[src/rtl/prewish_debounce_ctrl.sv]
// Shared-prescaler, round-robin debouncer for 8 buttons with STB/DAT readback.
// Optional sticky press reporting: define PREWISH_DB_PRESS_LATCH_EN.
module prewish_debounce_ctrl #(
  parameter int TICK_PERIOD  = 12000,
  parameter int TICK_BITS    = 14,
  parameter int STABLE_TICKS = 8,
  parameter int CNT_BITS     = 4
) (
  input  logic       CLK_I,
  input  logic       RST_I,
  input  logic [7:0] i_buttons,
  input  logic       STB_I,
  input  logic [7:0] DAT_I,
  output logic       STB_O,
  output logic [7:0] DAT_O,
  output logic       o_changed,
  output logic       o_alive
);

  typedef enum logic [1:0] {S_IDLE, S_SCAN, S_DONE} scan_t;
  typedef enum logic [1:0] {R_IDLE, R_WAIT, R_ACK} req_t;

  logic [7:0]          r_meta;
  logic [7:0]          r_sync;
  logic [TICK_BITS-1:0] r_pre;
  scan_t               r_scan;
  scan_t               w_scan_nx;
  req_t                r_req;
  req_t                w_req_nx;
  logic [2:0]          r_idx;
  logic                r_any_flip;
  logic                r_any_rise;
  logic [7:0]          r_state;
  logic [CNT_BITS-1:0] r_cnt [8];
  logic                r_changed;
  logic                r_alive;
  logic                r_stb;
  logic [7:0]          r_dat;

  logic                w_tick;
  logic                w_cur;
  logic                w_st;
  logic [CNT_BITS-1:0] w_inc;
  logic                w_hit;
  logic                w_rise;
  logic                w_latch;

  assign w_tick  = (r_pre == '0);
  assign w_cur   = r_sync[r_idx];
  assign w_st    = r_state[r_idx];
  assign w_inc   = r_cnt[r_idx] + CNT_BITS'(1);
  assign w_hit   = (w_inc == CNT_BITS'(STABLE_TICKS));
  assign w_rise  = (r_scan == S_SCAN) && (w_cur != w_st) && w_hit && w_cur;
  assign w_latch = (r_req == R_IDLE) && STB_I;

  always_ff @(posedge CLK_I or posedge RST_I) begin
    if (RST_I) begin
      r_meta <= '0;
      r_sync <= '0;
      r_pre  <= '0;
    end else begin
      r_meta <= i_buttons;
      r_sync <= r_meta;
      r_pre  <= w_tick ? TICK_BITS'(TICK_PERIOD - 1) : r_pre - TICK_BITS'(1);
    end
  end

  always_comb begin
    w_scan_nx = r_scan;
    unique case (r_scan)
      S_IDLE:  if (w_tick) w_scan_nx = S_SCAN;
      S_SCAN:  if (r_idx == 3'd7) w_scan_nx = S_DONE;
      S_DONE:  w_scan_nx = S_IDLE;
      default: w_scan_nx = S_IDLE;
    endcase
  end

  always_ff @(posedge CLK_I or posedge RST_I) begin
    if (RST_I) begin
      r_scan     <= S_IDLE;
      r_idx      <= '0;
      r_any_flip <= 1'b0;
      r_any_rise <= 1'b0;
      r_state    <= '0;
      r_changed  <= 1'b0;
      r_alive    <= 1'b0;
      for (int i = 0; i < 8; i++) r_cnt[i] <= '0;
    end else begin
      r_scan    <= w_scan_nx;
      r_changed <= 1'b0;
      unique case (r_scan)
        S_IDLE: begin
          if (w_tick) begin
            r_idx      <= '0;
            r_any_flip <= 1'b0;
            r_any_rise <= 1'b0;
          end
        end
        S_SCAN: begin
          if (w_cur == w_st) begin
            r_cnt[r_idx] <= '0;
          end else if (w_hit) begin
            r_state[r_idx] <= w_cur;
            r_cnt[r_idx]   <= '0;
            r_any_flip     <= 1'b1;
            if (w_cur) r_any_rise <= 1'b1;
          end else begin
            r_cnt[r_idx] <= w_inc;
          end
          r_idx <= r_idx + 3'd1;
        end
        S_DONE: begin
          r_changed <= r_any_flip;
          // One alive toggle per scan, however many channels rose in it
          r_alive   <= r_alive ^ r_any_rise;
        end
        default: ;
      endcase
    end
  end

  always_comb begin
    w_req_nx = r_req;
    unique case (r_req)
      R_IDLE:  if (STB_I) w_req_nx = R_WAIT;
      R_WAIT:  if (!STB_I) w_req_nx = R_ACK;
      R_ACK:   w_req_nx = R_IDLE;
      default: w_req_nx = R_IDLE;
    endcase
  end

  always_ff @(posedge CLK_I or posedge RST_I) begin
    if (RST_I) begin
      r_req <= R_IDLE;
      r_stb <= 1'b0;
    end else begin
      r_req <= w_req_nx;
      r_stb <= (r_req == R_WAIT) && !STB_I;
    end
  end

`ifdef PREWISH_DB_PRESS_LATCH_EN
  logic [7:0] r_press;
  logic [7:0] w_set;
  logic [7:0] w_clr;

  assign w_set = w_rise ? (8'd1 << r_idx) : 8'd0;
  assign w_clr = w_latch ? DAT_I : 8'd0;

  always_ff @(posedge CLK_I or posedge RST_I) begin
    if (RST_I) begin
      r_press <= '0;
      r_dat   <= '0;
    end else begin
      r_press <= (r_press & ~w_clr) | w_set;
      if (w_latch) r_dat <= r_press & DAT_I;
    end
  end
`else
  always_ff @(posedge CLK_I or posedge RST_I) begin
    if (RST_I) r_dat <= '0;
    else if (w_latch) r_dat <= r_state & DAT_I;
  end
`endif

  assign STB_O     = r_stb;
  assign DAT_O     = r_dat;
  assign o_changed = r_changed;
  assign o_alive   = ~r_alive;

endmodule

[config.mk]
export PLATFORM = asap7
export DESIGN_NAME = prewish_debounce_ctrl
export DESIGN_NICKNAME = d
export VERILOG_FILES = /design/src/rtl/prewish_debounce_ctrl.sv
export SDC_FILE = /design/constraint.sdc
export NUM_CORES = 1
export LEC_CHECK = 0
export ABC_CLOCK_PERIOD_IN_PS = 360
export BUFFER_PORTS_ARGS = -buffer_cell BUFx4_ASAP7_75t_R
export CAP_MARGIN = 20
export CORE_AREA = 1.5 1.5 13.6 13.8
export CORNER = BC
export CTS_CLUSTER_SIZE = 40
export DETAILED_ROUTE_END_ITERATION = 12
export DIE_AREA = 0 0 15.1 15.3
export GPL_TIMING_DRIVEN = 0
export PLACE_DENSITY = 0.71
export SKIP_CTS_REPAIR_TIMING = 1
export SKIP_LAST_GASP = 1
export SLEW_MARGIN = 20
export SYNTH_ARGS = -nofsm -noshare
export SYNTH_HDL_FRONTEND = slang
export SYNTH_SLANG_ARGS = --single-unit
export TNS_END_PERCENT = 50
[constraint.sdc]
# times in ps, capacitances in fF
create_clock -name CLK_I -period 360 [get_ports CLK_I]
set_clock_uncertainty 15 [all_clocks]
set_input_delay 36 -clock CLK_I [delete_from_list [all_inputs] [get_ports CLK_I]]
set_output_delay 36 -clock CLK_I [all_outputs]
set_load 3 [all_outputs]
==> results of run 1 <==
[worst paths after layout]
kind                            slack, ps  cells after the start                    end
worst max-delay path                   73                      9  r_cnt[19]$_DFFE_PP0P_
worst min-delay path                    4                      4        STB_O$_DFF_PP0_
worst max register to register         73                      9  r_cnt[19]$_DFFE_PP0P_
worst min register to register         16                      1    r_sync[7]$_DFF_PP0_
max in group asynchronous             245                      6  r_cnt[24]$_DFFE_PP0P_
min in group asynchronous              12                      4     r_pre[0]$_DFF_PP0_
[through the flow]
step	std cells	util	setup slack [ps]
after floorplan	500	-	98.5
after global routing	674	0.540	66.2
after CTS	638	0.522	75.1
final	674	0.540	72.9
after global placement	619	0.503	81.5
after detailed placement	622	0.510	80.3
[cells in the mapped netlist (3+ instances only)]
cell type    number  area, µm²
BUFx2             8      0.583
DFFASRHQNx1      90       34.1
OR3x1            14       1.22
AND3x1           21       1.84
AO21x1           31       2.71
AND5x1            7      0.816
NAND2x1          40       3.50
BUFx6f            4      0.583
OR2x2             6      0.525
OA21x2           35       3.57
OAI21x1           7      0.816
OAI22x1           4      0.583
NOR2x1           12       1.05
INVx1            44       1.92
AND2x2           23       2.01
AND4x1            3      0.306
XNOR2x2          11       1.76
OR5x1             7      0.816
BUFx3             4      0.350
AOI21x1           5      0.583
OA211x2          14       1.63
[cells by family after synthesis]
logic type / count (synthesis) / share of synthesized area
other: 1 / 0.000682
XOR/XNOR: 14 / 0.0352
buffers and inverters: 65 / 0.0625
flip-flops: 90 / 0.532
AND/OR/NAND/NOR: 140 / 0.203
AO/OA/AOI/OAI: 101 / 0.167
[metal layers]
metal / up-vias / wire (µm)
M1: 1630 / -
M2: 2445 / 459
M3: 199 / 613
M4: 20 / 91
M5: 0 / 24
M6: 0 / 0
M7: - / 0
[cell type report]
class | count | area, µm²
Fill cell | 743 | 67.2
Sequential cell | 90 | 34.1
Multi-Input combinational cell | 255 | 26.0
Timing Repair Buffer | 68 | 6.49
Tie cell | 90 | 3.94
Tap cell | 90 | 2.62
Inverter | 47 | 2.13
Buffer | 18 | 1.90
Clock buffer | 13 | 1.63
Clock inverter | 3 | 0.233
[placed cells by master, fill, tap and decap left out, drive strengths merged]
cell / instances
AOI21: 5
OAI21: 7
AOI221: 1
OA211: 14
NAND2: 41
AND5: 7
TIEHI: 90
OR4: 2
AND3: 22
OAI22: 4
BUF: 99
AND4: 3
AOI211: 2
DFFASRHQN: 90
OA21: 35
INV: 50
NOR2: 12
OR5: 7
NOR3: 2
AND2: 24
OR2: 6
XNOR2: 12
AO221: 1
OA22: 1
XOR2: 2
OR3: 14
AO21: 31
[worst register-to-register path: stages (launching register included)]
cell	delay, ps
DFFASRHQNx1	44
BUFx6f	18
INVx3	13
BUFx4f	22
OA211x2	31
OR3x1	22
NAND2x1	15
XOR2x2	38
AND3x2	35
OA21x2	21
[power by group through the flow]
stage          Clock (µW)  Sequential (µW)  Combinational [µW]
2_1_floorplan           0              259                29.9
3_3_place_gp            0              259                39.8
3_5_place_dp            0              258                44.7
4_1_cts               249              250                44.7
5_1_grt               260              250                57.0
6_report              245              250                53.7
[registers in the layout, summed over array words and instances, names as in the netlist]
| register | flops |
|---|---|
| r_req | 2 |
| r_any_rise | 1 |
| r_cnt | 32 |
| r_any_flip | 1 |
| STB_O | 1 |
| o_changed | 1 |
| r_idx | 3 |
| r_alive | 1 |
| DAT_O | 8 |
| r_sync | 8 |
| r_meta | 8 |
| r_pre | 14 |
| r_scan | 2 |
| r_state | 8 |
==> results.cfg, run 1 <==
[global_routing]
grt_start_max_net_pins = 30
gr-max-usage-layer = M2
grt.m2_usage = 0.143
use_m3 = 0.129
overflow = 0
grt_pass1_vias = 3860
grtUsageTotal = 0.0637
grt_pass1_wl_um = 1890
grtUsagem4 = 0.0184

[die]
ios = 30
die_h_um = 15.3
fp.dieW_um = 15.1
rows = 45
coreArea_um2 = 146
die_area_um2 = 231
start_util = 0.439

[sta]
final-max-slew-violation-count = 0
fin_crit_sh = 0.798
tns_ps = 0
tightest_slew_ps = 72.3
max_freq_ghz = 3.48
whs_ps = 3.73
slew_headroom = 0.774
setup_viol = 0
rsz0062_at_grt = false
min_period_ps = 287
hold_violations = 0

[power_and_ir_drop]
power.share.switching = 0.290
power_uw = 549
p_sw_uw = 159
pwr-share-comb = 0.098
vdd_drop_max_mv = 2.17
p_seq_frac = 0.456
powerDensity_nw_per_um2 = 6940
internal_power_uw = 389
pwr-share-clk = 0.446
leakagePower_uw = 0.0420

[clock_network]
cts_tree = built
cts_sinks = 90
clkTransAtPathRegs_ps = 20
cts_max_path_buffers = 2
insertion_delay_ps = 49
h-tree-depth = 3
cts_buffers = 9
root_buffer = BUFx4

[critical_path]
r2r-start = r_idx[0]$_DFFE_PP0P_
critPathRequiredTime_ps = 380
crit_path_cell_trace = BUFx6f > INVx3 > BUFx4f > OA211x2 > OR3x1 > NAND2x1 > XOR2x2 > AND3x2 > OA21x2
critPathTopFamily = simple AND/OR/NAND/NOR gates
critical_path_class = flop to flop
slowest_stage = DFFASRHQNx1
cp_max_fo = 10
cp.arrival_ps = 307
worst_setup_path_start_kind = flop
slowest_delay_ps = 44
crit_start = r_idx[0]$_DFFE_PP0P_
cp_num_buf_inv = 3
endpoint_kind = flop

[drt]
wl_per_cell_um = 1.76
drc = 0
num_vias = 4294
drt_iter0_markers = 136
wl_um = 1190
antenna_left = 0
drt-vias-per-instance = 6.37
drt-pass1-iter-count = 3

[synth]
synth_area_um2 = 64.2
syn_avg_cell_area_um2 = 0.156
ys_ff_latch = 90
synth_flop_cell = DFFASRHQNx1
yosys_warnings = 1
synthCells = 411
synthArstFlopShare = 1.00
seq_area_frac_synth = 0.532
synthDistinctLibCells = 37

[place]
dp_hpwl_um = 833
portBuffers = 29
post_dp_cell_area_um2 = 74.6
place.gp.congestion = 0.552

[run_status]
status = finished, final reports clean

[cells_and_area]
drive_above_1_share = 0.344
diodes = 0
stdcell_area_um2 = 79.1
syn2layout_area_growth_pct = 23.2
fin_nets = 598

[run]
maxCapViolations = 0

[hold_path]
min_path_type = input port to flop
hp-start = STB_I
(Power assumes the default switching activity.)
==> inputs of run 2 (changes only) <==
--- a/config.mk
+++ b/config.mk
@@ -5,7 +5,7 @@
 export SDC_FILE = /design/constraint.sdc
 export NUM_CORES = 1
 export LEC_CHECK = 0
-export ABC_CLOCK_PERIOD_IN_PS = 360
+export ABC_CLOCK_PERIOD_IN_PS = 240
 export BUFFER_PORTS_ARGS = -buffer_cell BUFx4_ASAP7_75t_R
 export CAP_MARGIN = 20
 export CORE_AREA = 1.5 1.5 13.6 13.8
@@ -14,7 +14,7 @@
 export DETAILED_ROUTE_END_ITERATION = 12
 export DIE_AREA = 0 0 15.1 15.3
 export GPL_TIMING_DRIVEN = 0
-export PLACE_DENSITY = 0.71
+export PLACE_DENSITY = 0.73
 export SKIP_CTS_REPAIR_TIMING = 1
 export SKIP_LAST_GASP = 1
 export SLEW_MARGIN = 20
==> constraint.sdc (replaced) <==
# times in ps, capacitances in fF
create_clock -name CLK_I -period 240 [get_ports CLK_I]
set_clock_uncertainty 15 [all_clocks]
set_input_delay 24 -clock CLK_I [delete_from_list [all_inputs] [get_ports CLK_I]]
set_output_delay 24 -clock CLK_I [all_outputs]
set_load 3 [all_outputs]
==> results.cfg, run 2 (synthesized netlist as in run 1, its figures left out) <==
[drt]
drt-pass1-iter-count = 4
drt-vias-per-instance = 6.28
antenna_left = 0
num_vias = 4380
wl_um = 1200
wl_per_cell_um = 1.72
drc = 0
drt_iter0_markers = 84

[clock_network]
cts_max_path_buffers = 2
cts_tree = built
insertion_delay_ps = 49
cts_sinks = 90
h-tree-depth = 3
clkTransAtPathRegs_ps = 20
cts_buffers = 9
root_buffer = BUFx4

[sta]
max_freq_ghz = 3.70
rsz0062_at_grt = true
final-max-slew-violation-count = 0
whs_ps = 3.75
setup_viol = 46
fin_crit_sh = 1.13
hold_violations = 0
slew_headroom = 0.789
min_period_ps = 270
tightest_slew_ps = 67.4
layout_setup_ws_ps = -30.3

[cells_and_area]
fill_cells = 719
reg_top3 = r_cnt: 32 flops, r_pre: 14 flops
top_register = r_cnt
largest_reg_flops = 32
drive_above_1_share = 0.372
final_cell_mix = DFFASRHQNx1, TIEHIx1, BUFx2
fin_nets = 622
multi_input_area_um2 = 26.5
diodes = 0
syn2layout_area_growth_pct = 27.1
seq_area_um2 = 34.1
finish.utilization = 0.557

[hold_path]
min_path_cells = 5
min_path_type = input port to flop

[critical_path]
slowest_delay_ps = 45
slowest_stage = DFFASRHQNx1
crit_path_cell_trace = BUFx6f > BUFx4f > OA211x2 > OR3x1 > NAND2x2 > XOR2x2 > AND2x2 > OA21x2
critical_path_class = flop to flop
endpoint_kind = flop
cp_max_fo = 10
cp.arrival_ps = 290
reg2reg_depth = 8
path_depth = 8
worst_setup_path_start_kind = flop
cp_num_buf_inv = 2
critPathRequiredTime_ps = 260
critPathTopFamily = simple AND/OR/NAND/NOR gates

[place]
dp_hpwl_um = 841
place.gp.congestion = 0.563
portBuffers = 29

[die]
die_h_um = 15.3
coreArea_um2 = 146
fp.dieW_um = 15.1
die_area_um2 = 231
ios = 30
rows = 45
start_util = 0.439

[power_and_ir_drop]
vdd_drop_max_mv = 2.70
power_uw = 819
leakagePower_uw = 0.0445
powerDensity_nw_per_um2 = 10000

[run]
maxCapViolations = 0

[global_routing]
grt_pass1_vias = 3966
grt_pass1_wl_um = 1880
overflow = 0
grt_start_max_net_pins = 28
grtUsageTotal = 0.0631

[run_status]
violations = negative setup slack
status = finished, violations left
-- run 2: cell types whose count changed in the layout (fill, tap and decap cells not counted), moves of 2 or more --
| cell | before | now |
|---|---|---|
| BUFx2 | 45 | 65 |
| BUFx6f | 4 | 7 |
| AND2x2 | 23 | 21 |
| AND2x4 | 1 | 3 |
| INVx3 | 3 | 1 |
-- run 2: worst register-to-register path: stages (launching register included) --
cell and delay (ps):
DFFASRHQNx1 45, BUFx6f 19, BUFx4f 23, OA211x2 32
OR3x1 26, NAND2x2 15, XOR2x2 34, AND2x2 27
OA21x2 22
-- run 2: per-stage QoR --
| stage | cell area, µm² | setup WS (ps) | std cells | TNS, ps |
|---|---|---|---|---|
| 2_1_floorplan | 68.4 | -13.7 | 500 | -409 |
| 3_3_place_gp | 74.0 | -26.6 | 619 | -2395 |
| 3_5_place_dp | 74.9 | -27.0 | 622 | -1053 |
| 4_1_cts | 76.7 | -31.2 | 638 | -1227 |
| 5_1_grt | 81.6 | -37.7 | 698 | -1340 |
| 6_report | 81.6 | -30.3 | 698 | -1069 |
-- run 2: path summary, 6_finish.rpt --
check,endpoint,startpoint,slack (ps)
setup / recovery,r_cnt[20]$_DFFE_PP0P_,r_idx[0]$_DFFE_PP0P_,-30
hold / removal,STB_O$_DFF_PP0_,STB_I,4
setup reg to reg,r_cnt[20]$_DFFE_PP0P_,r_idx[0]$_DFFE_PP0P_,-30
hold reg to reg,r_sync[3]$_DFF_PP0_,r_meta[3]$_DFF_PP0_,14
max in group asynchronous,r_state[3]$_DFFE_PP0P_,RST_I,111
min in group asynchronous,r_pre[6]$_DFF_PP0_,RST_I,10
-- run 2: report_power, final --
part | leakage [µW] | switching [µW] | internal [µW]
clock | 0.00141 | 190 | 163
combinational | 0.0333 | 46.4 | 43.5
sequential | 0.00976 | 4.37 | 371
-- run 2: layout make-up --
type	count	share of cell area
Buffer	18	0.0275
Clock buffer	13	0.0188
Clock inverter	3	0.00304
Inverter	47	0.0265
Multi-Input combinational cell	256	0.325
Sequential cell	90	0.418
Tap cell	90	0.0322
Tie cell	90	0.0483
Timing Repair Buffer	91	0.101
-- run 2: routing by layer --
metal | wire length [µm] | global-route usage | share of wire | up-vias
M7 | 0 | 0 | 0 | -
M4 | 89 | 0.0213 | 0.074 | 25
M3 | 629 | 0.130 | 0.52 | 197
M6 | 0 | 0 | 0 | 0
M1 | - | - | - | 1678
M5 | 20 | 0.0174 | 0.017 | 0
M2 | 464 | 0.139 | 0.39 | 2480
==> inputs of run 3 (changes only) <==
--- a/config.mk
+++ b/config.mk
@@ -5,14 +5,15 @@
 export SDC_FILE = /design/constraint.sdc
 export NUM_CORES = 1
 export LEC_CHECK = 0
+export ABC_AREA = 1
 export ABC_CLOCK_PERIOD_IN_PS = 240
 export BUFFER_PORTS_ARGS = -buffer_cell BUFx4_ASAP7_75t_R
 export CAP_MARGIN = 20
-export CORE_AREA = 1.5 1.5 13.6 13.8
+export CORE_AREA = 1.5 1.5 15.7 15.9
 export CORNER = BC
 export CTS_CLUSTER_SIZE = 40
 export DETAILED_ROUTE_END_ITERATION = 12
-export DIE_AREA = 0 0 15.1 15.3
+export DIE_AREA = 0 0 17.2 17.4
 export GPL_TIMING_DRIVEN = 0
 export PLACE_DENSITY = 0.73
 export SKIP_CTS_REPAIR_TIMING = 1
==> results.cfg, run 3 <==
[drt]
antenna_left = 0
wl_um = 1940
drt-pass1-iter-count = 2
num_vias = 6569
drt-vias-per-instance = 6.38
wl_per_cell_um = 1.88
drt_iter0_markers = 68
drc = 0

[cells_and_area]
layout.cells.non_filler = 1030
fin_nets = 940
syn2layout_area_growth_pct = 25.0
diodes = 0
top_register = r_cnt
reg_top3 = r_cnt: 32 flops, r_pre: 14 flops
fill_cells = 1038
final_cell_mix = NAND2x1, INVx1, DFFASRHQNx1, TIEHIx1, OAI21x1
largest_reg_flops = 32
drive_above_1_share = 0.239
layout_commonest_cell = NAND2x1

[hold_path]
min_path_cells = 5
min_path_type = input port to flop

[clock_network]
cts_sinks = 90
root_buffer = BUFx4
cts_max_path_buffers = 2
h-tree-depth = 3
cts_tree = built
cts_buffers = 9
clkTransAtPathRegs_ps = 27
insertion_delay_ps = 53

[critical_path]
path_depth = 14
cp.arrival_ps = 322
endpoint_kind = flop
critical_path_class = flop to flop
cp_num_buf_inv = 5
crit_path_cell_trace = BUFx6f > BUFx6f > BUFx6f > NAND2x1 > AO21x1 > AOI21x1 > NOR2x2 > INVx1 > NAND2x1 > OAI21x1 > BUFx6f > OAI21x1 > NAND2x1 > NAND2x1
slowest_stage = DFFASRHQNx1
critPathRequiredTime_ps = 263
cp_max_fo = 10
slowest_delay_ps = 45
reg2reg_depth = 14
critPathTopFamily = buffers and inverters
worst_setup_path_start_kind = flop

[power_and_ir_drop]
pwr-share-clk = 0.415
powerDensity_nw_per_um2 = 8120
leakagePower_uw = 0.0620
power_uw = 897
p_sw_uw = 338
pwr-share-comb = 0.161
p_seq_frac = 0.424
vdd_drop_max_mv = 4.05
internal_power_uw = 559
power.share.switching = 0.377

[die]
die_area_um2 = 299
coreArea_um2 = 199
fp.dieW_um = 17.2
die_h_um = 17.4
rows = 52
start_util = 0.445
ios = 30

[sta]
tns_ps = -2279
fin_crit_sh = 1.24
slew_headroom = 0.723
final-max-slew-violation-count = 0
min_period_ps = 299
whs_ps = 5.46
tightest_slew_ps = 88.8
setup_viol = 46
rsz0062_at_grt = true
layout_setup_ws_ps = -58.8
max_freq_ghz = 3.35
hold_violations = 0

[place]
dp.cells = 919
dp_hpwl_um = 1330
pre_cts_ws_ps = -79.4
place.gp.congestion = 0.584
portBuffers = 29

[synth]
ys_ff_latch = 90
seq_area_frac_synth = 0.386
yosys_warnings = 1
synth_common_cells = NAND2x1, INVx1, DFFASRHQNx1
synth_area_um2 = 88.4
yosysTopAreaCell = DFFASRHQNx1
syn_avg_cell_area_um2 = 0.127
yosys-top-cells-area = DFFASRHQNx1, NAND2x1, OAI21x1
synthDistinctLibCells = 28
synthArstFlopShare = 1.00
synth_top_area_frac = 0.386
yosysMostFrequentCell = NAND2x1
synth_flop_cell = DFFASRHQNx1
synthCells = 695

[run]
maxCapViolations = 0

[run_status]
status = finished, violations left
violations = negative setup slack

[global_routing]
grtUsageTotal = 0.0758
grt_pass1_wl_um = 2890
grt_start_max_net_pins = 43
grt_pass1_vias = 5625
overflow = 0
[run 3: cell types whose count changed after synthesis, sizes merged, moves of 16 or more]
cell and delta:
OAI21 +74, OA21 -25, INV +54, NAND2 +139
AND2 -16, NOR2 +65, AOI21 +27
[run 3: through the flow]
| step | instance area, µm² | util |
|---|---|---|
| 6_report | 110 | 0.556 |
| 5_1_grt | 110 | 0.556 |
| 4_1_cts | 102 | 0.514 |
| 3_5_place_dp | 99.3 | 0.500 |
| 3_3_place_gp | 98.7 | 0.497 |
| 2_1_floorplan | 92.7 | - |
[run 3: routing by layer]
layer | part of all wire | global-route usage | vias to the layer above | wire length, µm
M3 | 0.52 | 0.159 | 334 | 1010
M1 | - | - | 2513 | -
M6 | 0 | 0 | 0 | 0
M7 | 0 | 0 | - | 0
M4 | 0.086 | 0.0182 | 30 | 167
M2 | 0.38 | 0.176 | 3692 | 735
M5 | 0.014 | 0.0132 | 0 | 28
[run 3: cell families (layout without fill, tap and decap cells)]
group	Yosys count	after routing	synth area share
xor+xnor	14	14	0.0254
flops	90	90	0.386
compound gates	156	156	0.193
buf+inv	132	274	0.0859
other cells	1	90	0.000495
simple gates	302	302	0.309
[run 3: power groups by stage]
| stage | logic, µW | clock network [µW] | registers [µW] |
|---|---|---|---|
| 2_1_floorplan | 81.4 | 0 | 393 |
| 5_1_grt | 151 | 394 | 382 |
| 4_1_cts | 109 | 376 | 381 |
| 3_3_place_gp | 103 | 0 | 394 |
| 3_5_place_dp | 109 | 0 | 393 |
| 6_report | 144 | 372 | 381 |
[run 3: path summary, 6_finish.rpt]
path	from	end	slack, ps
max	r_idx[0]$_DFFE_PP0P_	r_cnt[20]$_DFFE_PP0P_	-59
min	i_buttons[1]	r_meta[1]$_DFF_PP0_	5
max reg2reg	r_idx[0]$_DFFE_PP0P_	r_cnt[20]$_DFFE_PP0P_	-59
min reg2reg	r_meta[3]$_DFF_PP0_	r_sync[3]$_DFF_PP0_	11
max in group asynchronous	RST_I	r_cnt[23]$_DFFE_PP0P_	147
min in group asynchronous	RST_I	r_meta[1]$_DFF_PP0_	8
[run 3: cell type report]
cell class | instances | area (µm²) | area share
buffer | 31 | 3.43 | 0.0310
clock buffer | 9 | 0.919 | 0.00831
clock inverter | 7 | 1.90 | 0.0172
inverter | 101 | 4.64 | 0.0420
multi-input combinational | 472 | 47.1 | 0.426
sequential | 90 | 34.1 | 0.309
tap | 104 | 3.03 | 0.0274
tie | 90 | 3.94 | 0.0356
timing repair buffer | 126 | 11.4 | 0.103
[run 3: worst register-to-register path: cells and delay by family, from the launching register on]
kind | cells | stage delay (ps)
AND/OR/NAND/NOR | 5 | 66
AO/OA/AOI/OAI | 4 | 65
flip-flops | 1 | 45
buffers and inverters | 5 | 96
